--- config.mk ---
export PLATFORM = asap7
export DESIGN_NAME = fetch_unit_flat
export DESIGN_NICKNAME = d
export VERILOG_FILES = /design/src/rtl/fetch_pkg.sv /design/src/rtl/fetch_unit_if.sv /design/src/rtl/fetch_unit_instr_fifo.sv /design/src/rtl/fetch_unit.sv /design/src/flat_wrapper.sv
export SDC_FILE = /design/constraint.sdc
export NUM_CORES = 1
export LEC_CHECK = 0
export BUFFER_PORTS_ARGS = -buffer_cell BUFx4_ASAP7_75t_R
export CORE_UTILIZATION = 30
export CORNER = BC
export CTS_BUF_LIST = BUFx4_ASAP7_75t_R
export DETAILED_ROUTE_END_ITERATION = 8
export GPL_ROUTABILITY_DRIVEN = 1
export GPL_TIMING_DRIVEN = 0
export PLACE_DENSITY_LB_ADDON = 0.1
export SLEW_MARGIN = 30
export SYNTH_ARGS = -nofsm -noshare
export SYNTH_HDL_FRONTEND = slang
export SYNTH_SLANG_ARGS = --single-unit
--- constraint.sdc ---
# times in ps, capacitances in fF
create_clock -name CPU_CLOCK -period 350 [get_ports CPU_CLOCK]
set_input_delay 35 -clock CPU_CLOCK [delete_from_list [all_inputs] [get_ports CPU_CLOCK]]
set_output_delay 35 -clock CPU_CLOCK [all_outputs]
set_load 0.5 [all_outputs]
--- src/rtl/fetch_pkg.sv ---
// Shared defaults and the prefetch-buffer entry layout for the instruction fetch stage.
package fetch_pkg;

  localparam int INSTR_W_DEF  = 18;
  localparam int ADDR_W_DEF   = 10;
  localparam int RESET_PC_DEF = 0;

  typedef struct packed {
    logic [INSTR_W_DEF-1:0] instr;
    logic [ADDR_W_DEF-1:0]  pc;
  } fetch_entry_t;

endpackage

--- src/rtl/fetch_unit_if.sv ---
// ROM, redirect and control-unit handshake signals of the fetch stage.
interface fetch_unit_if
  import fetch_pkg::*;
#(
  parameter int INSTR_W = INSTR_W_DEF,
  parameter int ADDR_W  = ADDR_W_DEF
);
  logic               FETCH_ENABLE;
  logic [ADDR_W-1:0]  ROM_ADDR;
  logic [INSTR_W-1:0] ROM_DATA;
  logic               JUMP_SIGNAL;
  logic [ADDR_W-1:0]  JUMP_TARGET;
  logic [INSTR_W-1:0] INSTR;
  logic [ADDR_W-1:0]  INSTR_PC;
  logic               INSTR_VALID;
  logic               INSTR_READY;

  modport master (
    input  FETCH_ENABLE, ROM_DATA, JUMP_SIGNAL, JUMP_TARGET, INSTR_READY,
    output ROM_ADDR, INSTR, INSTR_PC, INSTR_VALID
  );

  modport slave (
    output FETCH_ENABLE, ROM_DATA, JUMP_SIGNAL, JUMP_TARGET, INSTR_READY,
    input  ROM_ADDR, INSTR, INSTR_PC, INSTR_VALID
  );
endinterface

--- src/rtl/fetch_unit_instr_fifo.sv ---
// Small synchronous FIFO holding fetched {instr, pc} entries; flush beats push and pop.
module instr_fifo
  import fetch_pkg::*;
#(
  parameter int  DEPTH   = 2,
  parameter type entry_t = fetch_entry_t
) (
  input  logic                   clk,
  input  logic                   rst,
  input  logic                   push,
  input  logic                   pop,
  input  logic                   flush,
  input  entry_t                 din,
  output entry_t                 head,
  output logic                   empty,
  output logic [$clog2(DEPTH):0] count
);
  localparam int PW = $clog2(DEPTH);

  entry_t        mem [DEPTH];
  logic [PW-1:0] wr_ptr;
  logic [PW-1:0] rd_ptr;

  always_ff @(posedge clk) begin
    if (rst || flush) begin
      wr_ptr <= '0;
      rd_ptr <= '0;
      count  <= '0;
    end else begin
      if (push) wr_ptr <= wr_ptr + 1'b1;
      if (pop)  rd_ptr <= rd_ptr + 1'b1;
      count <= count + (PW+1)'(push) - (PW+1)'(pop);
    end
  end

  always_ff @(posedge clk) begin
    if (push) mem[wr_ptr] <= din;
  end

  assign head  = mem[rd_ptr];
  assign empty = (count == '0);

endmodule

--- src/rtl/fetch_unit.sv ---
// Instruction fetch stage: owns the PC, issues ROM reads under a credit limit,
// buffers returned words and redirects on jumps.
module fetch_unit
  import fetch_pkg::*;
#(
  parameter int INSTR_W  = INSTR_W_DEF,
  parameter int ADDR_W   = ADDR_W_DEF,
  parameter int DEPTH    = 2,
  parameter int RESET_PC = RESET_PC_DEF
) (
  input logic          CPU_CLOCK,
  input logic          CLEAR,
  fetch_unit_if.master bus
);
  localparam int CW = $clog2(DEPTH) + 1;

  typedef struct packed {
    logic [INSTR_W-1:0] instr;
    logic [ADDR_W-1:0]  pc;
  } entry_t;

  logic [ADDR_W-1:0] pc_p0;
  logic [ADDR_W-1:0] tag_p1;
  logic              vld_p1;
  entry_t            din_p1;
  entry_t            head_p2;
  entry_t            last_p2;
  entry_t            out_p2;
  logic              empty_p2;
  logic [CW-1:0]     count_p2;
  logic [CW:0]       occ;
  logic              pop;
  logic              push;
  logic              issue;

  assign pop   = bus.INSTR_VALID & bus.INSTR_READY;
  // Occupancy after this edge's pop, counting the read already in flight.
  assign occ   = (CW+1)'(count_p2) + (CW+1)'(vld_p1) - (CW+1)'(pop);
  assign issue = bus.FETCH_ENABLE & ~bus.JUMP_SIGNAL & (occ < (CW+1)'(DEPTH));
  assign push  = vld_p1 & ~bus.JUMP_SIGNAL;

  // Issue stage: PC owns the ROM address
  always_ff @(posedge CPU_CLOCK) begin
    if (CLEAR) begin
      pc_p0  <= ADDR_W'(RESET_PC);
      vld_p1 <= 1'b0;
    end else if (bus.JUMP_SIGNAL) begin
      pc_p0  <= bus.JUMP_TARGET;
      vld_p1 <= 1'b0;
    end else begin
      vld_p1 <= issue;
      if (issue) pc_p0 <= pc_p0 + 1'b1;
    end
  end

  always_ff @(posedge CPU_CLOCK) begin
    if (issue) tag_p1 <= pc_p0;
  end

  // Capture stage: ROM word pairs with the address it was read from
  assign din_p1.instr = bus.ROM_DATA;
  assign din_p1.pc    = tag_p1;

  instr_fifo #(
    .DEPTH   (DEPTH),
    .entry_t (entry_t)
  ) u_fifo (
    .clk   (CPU_CLOCK),
    .rst   (CLEAR),
    .push  (push),
    .pop   (pop),
    .flush (bus.JUMP_SIGNAL),
    .din   (din_p1),
    .head  (head_p2),
    .empty (empty_p2),
    .count (count_p2)
  );

  // Output stage: outputs keep the last presented entry while the buffer is empty
  always_ff @(posedge CPU_CLOCK) begin
    if (CLEAR)          last_p2 <= '0;
    else if (!empty_p2) last_p2 <= head_p2;
  end

  assign out_p2          = empty_p2 ? last_p2 : head_p2;
  assign bus.ROM_ADDR    = pc_p0;
  assign bus.INSTR       = out_p2.instr;
  assign bus.INSTR_PC    = out_p2.pc;
  assign bus.INSTR_VALID = ~empty_p2;

endmodule

--- src/flat_wrapper.sv ---
// flat-port wrapper written by rule: the top's interface ports become plain ports
module fetch_unit_flat import fetch_pkg::*;
#(
  parameter int INSTR_W  = INSTR_W_DEF,
  parameter int ADDR_W   = ADDR_W_DEF,
  parameter int DEPTH    = 2,
  parameter int RESET_PC = RESET_PC_DEF
)
  (CPU_CLOCK, CLEAR, bus_FETCH_ENABLE, bus_ROM_DATA, bus_JUMP_SIGNAL, bus_JUMP_TARGET, bus_INSTR_READY, bus_ROM_ADDR, bus_INSTR, bus_INSTR_PC, bus_INSTR_VALID);
  fetch_unit_if #(.INSTR_W(INSTR_W), .ADDR_W(ADDR_W)) bus_i ();
  input logic CPU_CLOCK;
  input logic CLEAR;
  input wire logic [$bits(bus_i.FETCH_ENABLE)-1:0] bus_FETCH_ENABLE;
  input wire logic [$bits(bus_i.ROM_DATA)-1:0] bus_ROM_DATA;
  input wire logic [$bits(bus_i.JUMP_SIGNAL)-1:0] bus_JUMP_SIGNAL;
  input wire logic [$bits(bus_i.JUMP_TARGET)-1:0] bus_JUMP_TARGET;
  input wire logic [$bits(bus_i.INSTR_READY)-1:0] bus_INSTR_READY;
  output wire logic [$bits(bus_i.ROM_ADDR)-1:0] bus_ROM_ADDR;
  output wire logic [$bits(bus_i.INSTR)-1:0] bus_INSTR;
  output wire logic [$bits(bus_i.INSTR_PC)-1:0] bus_INSTR_PC;
  output wire logic [$bits(bus_i.INSTR_VALID)-1:0] bus_INSTR_VALID;
  assign bus_i.FETCH_ENABLE = bus_FETCH_ENABLE;
  assign bus_i.ROM_DATA = bus_ROM_DATA;
  assign bus_i.JUMP_SIGNAL = bus_JUMP_SIGNAL;
  assign bus_i.JUMP_TARGET = bus_JUMP_TARGET;
  assign bus_i.INSTR_READY = bus_INSTR_READY;
  assign bus_ROM_ADDR = bus_i.ROM_ADDR;
  assign bus_INSTR = bus_i.INSTR;
  assign bus_INSTR_PC = bus_i.INSTR_PC;
  assign bus_INSTR_VALID = bus_i.INSTR_VALID;
  fetch_unit #(.INSTR_W(INSTR_W), .ADDR_W(ADDR_W), .DEPTH(DEPTH), .RESET_PC(RESET_PC)) u_core (.CPU_CLOCK(CPU_CLOCK), .CLEAR(CLEAR), .bus(bus_i));
endmodule
==> flow_summary.json, run 1 <==
{
  "cts_tree": "done",
  "die_x_um": 17.3,
  "critical_path_class": "reg2out",
  "fillers": 1133,
  "rsz0062_at_grt": "no",
  "drv_slew": 0,
  "outcome": "finished, final reports clean",
  "yosysTopAreaCell": "DFFHQNx1",
  "final_area_sq_um": 84.0,
  "worstReg2RegStart": "u_core.vld_p1",
  "synth_top_area_share_pct": 45.4,
  "grt_pass1_wl_mm": 2.42,
  "power_density_mw_per_mm2": 11700,
  "synthTopCellsByArea": "DFFHQNx1 (45%), AND2x2 (10%), AO221x1 (5.8%)",
  "clock_latency_ps": 51,
  "io_buffer_count": 69,
  "hpwl_mm": 1.10,
  "cp_data_arrival_time_ps": 220,
  "synth_fp_nets": 528,
  "cp-end-kind": "output port",
  "rows": 56,
  "avgRoutedWirePerCell_um": 2.19,
  "vdd.ir_drop.worst_uv": 2900,
  "power_frac_seq_pct": 58.9,
  "route.vias.total": 4746,
  "first_pass_iters": 4,
  "r2r-end": "u_core.u_fifo.mem[1][26]",
  "critPathMaxFanout": 10,
  "initial_core_util_pct": 30.6,
  "setup_violations": 0,
  "relSlewSlack_pct": 80.0,
  "holdPathEnd": "u_core.bus.ROM_ADDR[1]",
  "fin_crit_sh_pct": 72.8,
  "first_iter_violations": 135,
  "final_common_cell": "DFFHQNx1",
  "track_usage_pct": 6.42,
  "fin_skew_ps": 3.80,
  "antenna_cells": 0,
  "start_kind": "flip-flop",
  "die_h_um": 17.3,
  "hold_start": "bus_JUMP_TARGET[1]",
  "holdCritPathClass": "in2reg",
  "r2r_cells": 6,
  "internal_power_uw": 719,
  "vias_per_cell": 6.68,
  "max_freq_mhz": 3930,
  "switching_share_pct": 26.9,
  "grt-ovfl-total": 0,
  "min_path_cells": 3,
  "syn_to_final_growth_pct": 19.0,
  "ios": 72,
  "grt_max_degree": 19,
  "ant_nets": 0,
  "ys_seq_elements": 110,
  "place_area_sq_um": 80.9,
  "clkSinkCount": 110,
  "cts_made_buffers": 9,
  "htreeDepth": 3,
  "yosysUniqueCellTypes": 34,
  "tightest_slew_ps": 64.1,
  "coreArea_sq_um": 231,
  "worst_ep_required_time_ps": 315,
  "post-route-min-period_ps": 255,
  "synthesis.area_sq_um": 70.6,
  "combPwrFrac_pct": 16.1,
  "worst_slack_ps": 95.3,
  "drcViolationCount": 0,
  "clock_path_buffers": 2,
  "rrSetupSlack_ps": 165,
  "ys_seq_area_share_pct": 45.4,
  "layout.nets": 627,
  "yosysWarnings": 1,
  "p_leak_uw": 0.0533,
  "maxCapViolCount": 0,
  "p_sw_uw": 265,
  "p_clk_share_pct": 25.0,
  "post_cts.repair.setup_buffers": 0,
  "layout_common_cells": "DFFHQNx1 (110), AND2x2 (84), BUFx4 (78)",
  "grt_pass1_vias": 4599,
  "drive_gt1_share_pct": 43.6,
  "synth_area_per_cell_sq_um": 0.143,
  "cts_root_buffer": "BUFx4",
  "preCtsSetupSlack_ps": 152,
  "synthCells": 495,
  "gp_congestion": 0.524,
  "dieArea_sq_um": 301,
  "hold_violations": 0,
  "wl_mm": 1.56,
  "tns_ps": 0,
  "cts.reportedPaths.clkPinSlew_ps": 23
}
==> synthesized netlist by cell type, drive strengths merged <==
cell and n:
XNOR2 1, OR4 3, OA21 9, AND3 15, AND2 84, OA211 5, AOI221 1, AOI21 34
XOR2 1, AND5 2, NOR3 2, OR2 4, AO21 39, AND4 2, AO32 5, AO221 28
OAI21 28, AO31 1, INV 16, OR3 4, DFFHQN 110, NOR2 45, OA31 7, NAND2 6
OR5 1, AO22 1, BUF 41
==> routing by layer <==
metal / GRT usage (%) / wire length [um] / vias up
M5: 2.34 / 55 / 0
M4: 1.52 / 89 / 50
M2: 15.5 / 699 / 2592
M1: - / - / 1908
M3: 12.1 / 711 / 196
M6: 0 / 0 / 0
M7: 0 / 0 / -
==> through the flow <==
stage	hold slack, ps	total power (uW)	util, %	instances
after global routing	4.50	1020	36.4	711
after floorplan	31.7	715	-	495
after CTS	0.0120	990	36.3	708
after detailed placement	35.8	753	35.0	676
final	7.61	984	36.4	711
after global placement	35.5	751	35.0	676
==> state kept, by name, indices dropped and copies added (netlist names), named ones only <==
register / flops
u_core.tag_p1: 10
u_core.vld_p1: 1
u_core.bus.ROM_ADDR: 10
u_core.last_p2: 28
u_core.u_fifo.count: 2
u_core.u_fifo.mem: 56
u_core.u_fifo.rd_ptr: 1
u_core.u_fifo.wr_ptr: 1
==> final cells by class <==
type / instances / area (sq um) / share of cell area, %
buffer: 41 / 3.21 / 3.82
clock buffer: 9 / 0.919 / 1.09
clock inverter: 7 / 0.802 / 0.954
inverter: 16 / 0.700 / 0.833
multi-input combinational: 328 / 34.6 / 41.2
sequential: 110 / 32.1 / 38.2
tap: 112 / 3.27 / 3.89
timing repair buffer: 88 / 8.43 / 10.0
==> critical path: stages (launching register included) <==
cell and delay, ps:
DFFHQNx1 40, BUFx2 26, BUFx2 28, AND2x2 19, AO221x1 26, OAI21x1 8, BUFx4 20
==> timing repair <==
action                                 4_1_cts  5_1_grt
resized for setup                            0        0
endpoints found under the hold margin       29        6
hold buffers                                16        3
==> cell families after synthesis <==
| family | share of synthesized area, % |
|---|---|
| AND/OR/NAND/NOR | 21.8 |
| AO/OA/AOI/OAI | 26.8 |
| flip-flops | 45.4 |
| buffers and inverters | 5.53 |
| XOR/XNOR | 0.454 |
==> power by group through the flow <==
stage	sequential (uW)	clock, uW	combinational [uW]
5_1_grt	584	266	166
3_3_place_gp	599	0	152
2_1_floorplan	595	0	120
4_1_cts	580	252	158
6_report	580	246	158
3_5_place_dp	599	0	154
==> how the worst max path moves through the flow <==
stage | slack (ps) | depth (start not counted) | endpoint | start
6_report | 95 | 6 | bus_INSTR_PC[9] | flip-flop
5_1_grt | 85 | 6 | bus_INSTR[5] | flip-flop
4_1_cts | 92 | 6 | bus_INSTR[16] | flip-flop
3_5_place_dp | 152 | 6 | bus_INSTR[11] | flip-flop
3_3_place_gp | 152 | 6 | bus_INSTR[16] | flip-flop
2_1_floorplan | 176 | 6 | u_core.bus.ROM_ADDR[9] | u_core.bus.ROM_ADDR[1]
Note: power is estimated with default switching activity, not from simulation.
==> inputs of run 2 (changes only) <==
==> constraint.sdc (replaced) <==
# times in ps, capacitances in fF
create_clock -name CPU_CLOCK -period 210 [get_ports CPU_CLOCK]
set_input_delay 21 -clock CPU_CLOCK [delete_from_list [all_inputs] [get_ports CPU_CLOCK]]
set_output_delay 21 -clock CPU_CLOCK [all_outputs]
set_load 0.5 [all_outputs]
==> run 2 against run 1 <==
Against the previous run:
- the run now ends with setup timing unresolved
- sequential share of layout area down 2.0 points
- first-iteration DRC count up 4.4%
- global-route usage up 0.14 points
- worst hold slack worse by 4.0 ps
- cell area up 5.5%
- combinational power up 91%
- clock skew up 0.059 ps
- worst setup slack worse by 110 ps
- via count up 2.6%
- core utilization up 2.0 points
- critical path type unchanged
- critical endpoint is now bus_INSTR_PC[3]
==> flow_summary.json, run 2 (synthesis results as in run 1) <==
{
  "outcome": "finished with violations",
  "failed_checks": "setup timing",
  "p_leak_uw": 0.0598,
  "cp-end-kind": "output port",
  "critical_path_class": "reg2out",
  "first_iter_violations": 141,
  "largestRegisters": "u_core.u_fifo.mem x56, u_core.last_p2 x28",
  "io_buffer_count": 69,
  "fin_cells": 743,
  "largest-register": "u_core.u_fifo.mem",
  "vias_per_cell": 6.55,
  "grt-ovfl-total": 0,
  "layout.nets": 659,
  "drive_gt1_share_pct": 46.6,
  "worst_slack_ps": -10.2,
  "post-route-min-period_ps": 220,
  "critPathMaxFanout": 8,
  "die_x_um": 17.3,
  "wl_mm": 1.59,
  "max_freq_mhz": 4540,
  "fin_hold_ws_ps": 3.56,
  "tightest_slew_ps": 64.6,
  "ant_nets": 0,
  "ios": 72,
  "dieArea_sq_um": 301,
  "hold_violations": 0,
  "initial_core_util_pct": 30.6,
  "vdd.ir_drop.worst_uv": 5200,
  "fin_skew_ps": 3.85,
  "fillers": 1158,
  "start_kind": "flip-flop",
  "syn_to_final_growth_pct": 25.5,
  "cts_root_buffer": "BUFx4",
  "htreeDepth": 3,
  "drcViolationCount": 0,
  "grt_max_degree": 19,
  "setup_violations": 28,
  "power_density_mw_per_mm2": 19000,
  "antenna_cells": 0,
  "avgRoutedWirePerCell_um": 2.14,
  "rsz0062_at_grt": "yes",
  "clock_path_buffers": 2,
  "gp_congestion": 0.524,
  "rows": 56,
  "holdCritPathClass": "in2reg",
  "route.vias.total": 4869,
  "track_usage_pct": 6.57,
  "grt_pass1_wl_mm": 2.48,
  "cts_tree": "done",
  "hold_start": "CLEAR",
  "worst_ep_required_time_ps": 189,
  "drv_slew": 0,
  "grt_pass1_vias": 4825,
  "clock_latency_ps": 51,
  "die_h_um": 17.3,
  "final_common_cell": "DFFHQNx1",
  "hpwl_mm": 1.10,
  "layout_common_cells": "DFFHQNx1 (110), BUFx2 (71), AND2x2 (67)",
  "cts_made_buffers": 9,
  "relSlewSlack_pct": 79.8,
  "placed_cells": 676,
  "maxCapViolCount": 0,
  "fin_crit_sh_pct": 105,
  "clkSinkCount": 110,
  "coreArea_sq_um": 231,
  "cts.reportedPaths.clkPinSlew_ps": 25,
  "largest_reg_flops": 56,
  "worstReg2RegStart": "u_core.vld_p1",
  "first_pass_iters": 4,
  "cp_data_arrival_time_ps": 199
}
run 2: final timing paths:
kind	slack, ps	to	cells past startpoint
setup / recovery	-10	bus_INSTR_PC[3]	6
hold / removal	4	u_core.bus.ROM_ADDR[4]	4
setup reg to reg	25	u_core.u_fifo.mem[0][24]	6
hold reg to reg	36	u_core.u_fifo.mem[0][0]	1
run 2: power breakdown:
group	leakage [uW]	switching [uW]	internal, uW	total [uW]
combinational	0.0423	98.7	203	302
clock	0.00112	285	125	410
sequential	0.0164	68.0	905	973
total	0.0598	452	1230	1680
run 2: layer usage:
layer	routed length, um	GRT usage [%]	vias up
M3	743	12.7	203
M2	710	15.7	2644
M6	0	0	0
M4	89	1.48	50
M7	0	0	-
M5	50	2.21	0
M1	-	-	1972
run 2: area by class of cell:
type	count	area (sq um)	share of cell area (%)
multi-input combinational	328	35.6	40.2
sequential	110	32.1	36.2
timing repair buffer	120	11.5	12.9
buffer	41	3.78	4.26
tap	112	3.27	3.68
clock buffer	9	0.919	1.04
clock inverter	7	0.802	0.904
inverter	16	0.714	0.806
run 2: worst max-delay path, cell delays in order, from the launching register on:
cell	delay (ps)
DFFHQNx1	46
BUFx6f	22
BUFx12f	15
AND2x2	15
AO221x1	24
OAI21x1	9
BUFx4f	15
run 2: metrics by stage:
step | utilization, % | setup slack (ps) | TNS, ps | total power (uW) | instance area, sq um
global route | 38.4 | -19.0 | -472 | 1740 | 88.7
global placement | 35.0 | 21.8 | 0 | 1250 | 80.9
floorplan | - | 35.7 | 0 | 1190 | 70.6
finish | 38.4 | -10.2 | -210 | 1680 | 88.7
detailed placement | 35.0 | 21.4 | 0 | 1260 | 80.9
CTS | 38.3 | -11.0 | -267 | 1690 | 88.5
run 2: what timing repair did:
| item | 4_1_cts | 5_1_grt |
|---|---|---|
| gates cloned | 2 | 0 |
| resized for setup | 69 | 1 |
| endpoints found under the setup margin | 29 | 29 |
| setup buffers | 1 | 0 |
| hold buffers | 47 | 1 |
| endpoints found under the hold margin | 46 | 1 |
==> inputs of run 3 (changes only) <==
--- a/config.mk
+++ b/config.mk
@@ -13,6 +13,7 @@
 export GPL_ROUTABILITY_DRIVEN = 1
 export GPL_TIMING_DRIVEN = 0
 export PLACE_DENSITY_LB_ADDON = 0.1
+export SETUP_SLACK_MARGIN = 40.0
 export SLEW_MARGIN = 30
 export SYNTH_ARGS = -nofsm -noshare
 export SYNTH_HDL_FRONTEND = slang
==> run 3 against run 2 <==
Against the previous run:
- the flow still finishes with violations (setup timing)
- clock power is 5% higher
- wire length is 3.7% higher
- first-iteration DRC count is 38% lower
- via count is 2.7% higher
- worst setup slack better by 3.2 ps
- fmax is 1.5% higher
- non-clock buffer count is 26 higher
- clock skew hardly changed
- sequential power hardly changed
- sequential cell count stayed put
- critical path type unchanged
==> flow_summary.json, run 3 (synthesis results as in run 1) <==
{
  "p_leak_uw": 0.0669,
  "fin_skew_ps": 3.89,
  "preCtsSetupSlack_ps": 20.2,
  "r2r_cells": 6,
  "clkSinkCount": 110,
  "largest_reg_flops": 56,
  "clock_path_buffers": 2,
  "wl_mm": 1.65,
  "ios": 72,
  "p_sw_uw": 470,
  "wl_m4_um": 87,
  "cts.reportedPaths.clkPinSlew_ps": 25,
  "first_pass_iters": 4,
  "die_x_um": 17.3,
  "combPwrFrac_pct": 18.6,
  "m2_length_um": 733,
  "grt_max_degree": 20,
  "placed_cells": 676,
  "fin_hold_ws_ps": 3.49,
  "grt-ovfl-total": 0,
  "failed_checks": "setup timing",
  "layout_common_cells": "DFFHQNx1 (106), BUFx2 (61), AND2x2 (61)",
  "io_buffer_count": 69,
  "route.vias.total": 5002,
  "critPathMaxFanout": 8,
  "rows": 56,
  "track_usage_pct": 6.74,
  "tns_ps": -141,
  "vias_per_cell": 6.50,
  "cp_data_arrival_time_ps": 196,
  "min_path_cells": 4,
  "power_density_mw_per_mm2": 18500,
  "internal_power_uw": 1260,
  "max_freq_mhz": 4610,
  "hold_start": "bus_JUMP_TARGET[1]",
  "cts_made_buffers": 9,
  "avgRoutedWirePerCell_um": 2.15,
  "htreeDepth": 3,
  "rsz0062_at_grt": "yes",
  "largest-register": "u_core.u_fifo.mem",
  "holdPathEnd": "u_core.bus.ROM_ADDR[1]",
  "outcome": "finished with violations",
  "power_frac_seq_pct": 56.5,
  "drv_slew": 0,
  "worst_slack_ps": -6.98,
  "cp-end-kind": "output port",
  "ant_nets": 0,
  "start_kind": "flip-flop",
  "p_clk_share_pct": 24.8,
  "worstReg2RegStart": "u_core.u_fifo.count[1]",
  "holdCritPathClass": "in2reg",
  "first_iter_violations": 88,
  "cts_tree": "done",
  "gp_congestion": 0.522,
  "cts_root_buffer": "BUFx4",
  "hpwl_mm": 1.10,
  "vdd.ir_drop.worst_uv": 5380,
  "wl_m3_um": 784,
  "drive_gt1_share_pct": 50.0,
  "largestRegisters": "u_core.u_fifo.mem x56, u_core.last_p2 x28",
  "grt_pass1_wl_mm": 2.54,
  "worst_ep_required_time_ps": 189,
  "setup_violations": 28,
  "clock_latency_ps": 52,
  "fin_crit_sh_pct": 103,
  "initial_core_util_pct": 30.6,
  "post-route-min-period_ps": 217,
  "tightest_slew_ps": 65.7,
  "grt_pass1_vias": 4866,
  "relSlewSlack_pct": 79.5,
  "syn_to_final_growth_pct": 31.9,
  "coreArea_sq_um": 231,
  "hold_violations": 0,
  "final_common_cell": "DFFHQNx1",
  "r2r-end": "u_core.bus.ROM_ADDR[8]",
  "maxCapViolCount": 0,
  "fin_cells": 770,
  "antenna_cells": 0,
  "switching_share_pct": 27.2,
  "critical_path_class": "reg2out",
  "die_h_um": 17.3,
  "dieArea_sq_um": 301,
  "layout.nets": 686,
  "drcViolationCount": 0,
  "rrSetupSlack_ps": 26
}
-- run 3: critical path, stage by stage (launching register included) --
cell and delay [ps]:
DFFHQNx1 44, BUFx6f 21, BUFx12f 15, AND2x4 14
AO221x1 25, OAI21x1 9, BUFx4f 15
-- run 3: metal layers --
layer / global-route usage (%) / share of wire, % / up-vias
M2: 16.0 / 44 / 2739
M1: - / - / 2027
M6: 0 / 0 / 0
M7: 0 / 0 / -
M4: 2.06 / 5.3 / 43
M3: 13.2 / 47 / 193
M5: 1.66 / 2.8 / 0
-- run 3: area by class of cell --
cell class	count	area [sq um]
sequential	110	32.1
fill	1142	138
tap	112	3.27
buffer	41	4.42
clock buffer	9	0.919
inverter	16	0.816
clock inverter	7	0.919
timing repair buffer	146	14.5
multi-input combinational	329	36.2
-- run 3: power by group through the flow --
stage	clock network, uW	registers (uW)	logic, uW
finish	429	976	322
global route	458	981	336
CTS	438	974	307
detailed placement	0	999	256
global placement	0	998	254
floorplan	0	991	201
-- run 3: repair_timing --
action                     4_1_cts  5_1_grt
pin swaps                       27       14
setup endpoints to repair       99       79
gates resized for setup        111       22
cloned                           6        2
setup buffers                   11       11
hold buffers                    47        1
hold endpoints to repair        46        1
-- run 3: worst max path at each step --
stage / from / endpoint / slack [ps]
global placement: u_core.vld_p1 / u_core.u_fifo.mem[0][19] / 22
finish: flip-flop / bus_INSTR_PC[1] / -7
floorplan: u_core.vld_p1 / u_core.u_fifo.mem[0][6] / 41
CTS: flip-flop / bus_INSTR_PC[3] / -9
detailed placement: u_core.vld_p1 / u_core.u_fifo.mem[0][22] / 20
global route: flip-flop / bus_INSTR_PC[1] / -17
-- run 3: through the flow --
| stage | util, % | cell area [sq um] | total power (uW) |
|---|---|---|---|
| 6_report | 40.3 | 93.1 | 1730 |
| 5_1_grt | 40.3 | 93.1 | 1780 |
| 4_1_cts | 39.4 | 91.1 | 1720 |
| 3_5_place_dp | 35.0 | 80.9 | 1260 |
| 3_3_place_gp | 35.0 | 80.9 | 1250 |
| 2_1_floorplan | - | 70.6 | 1190 |
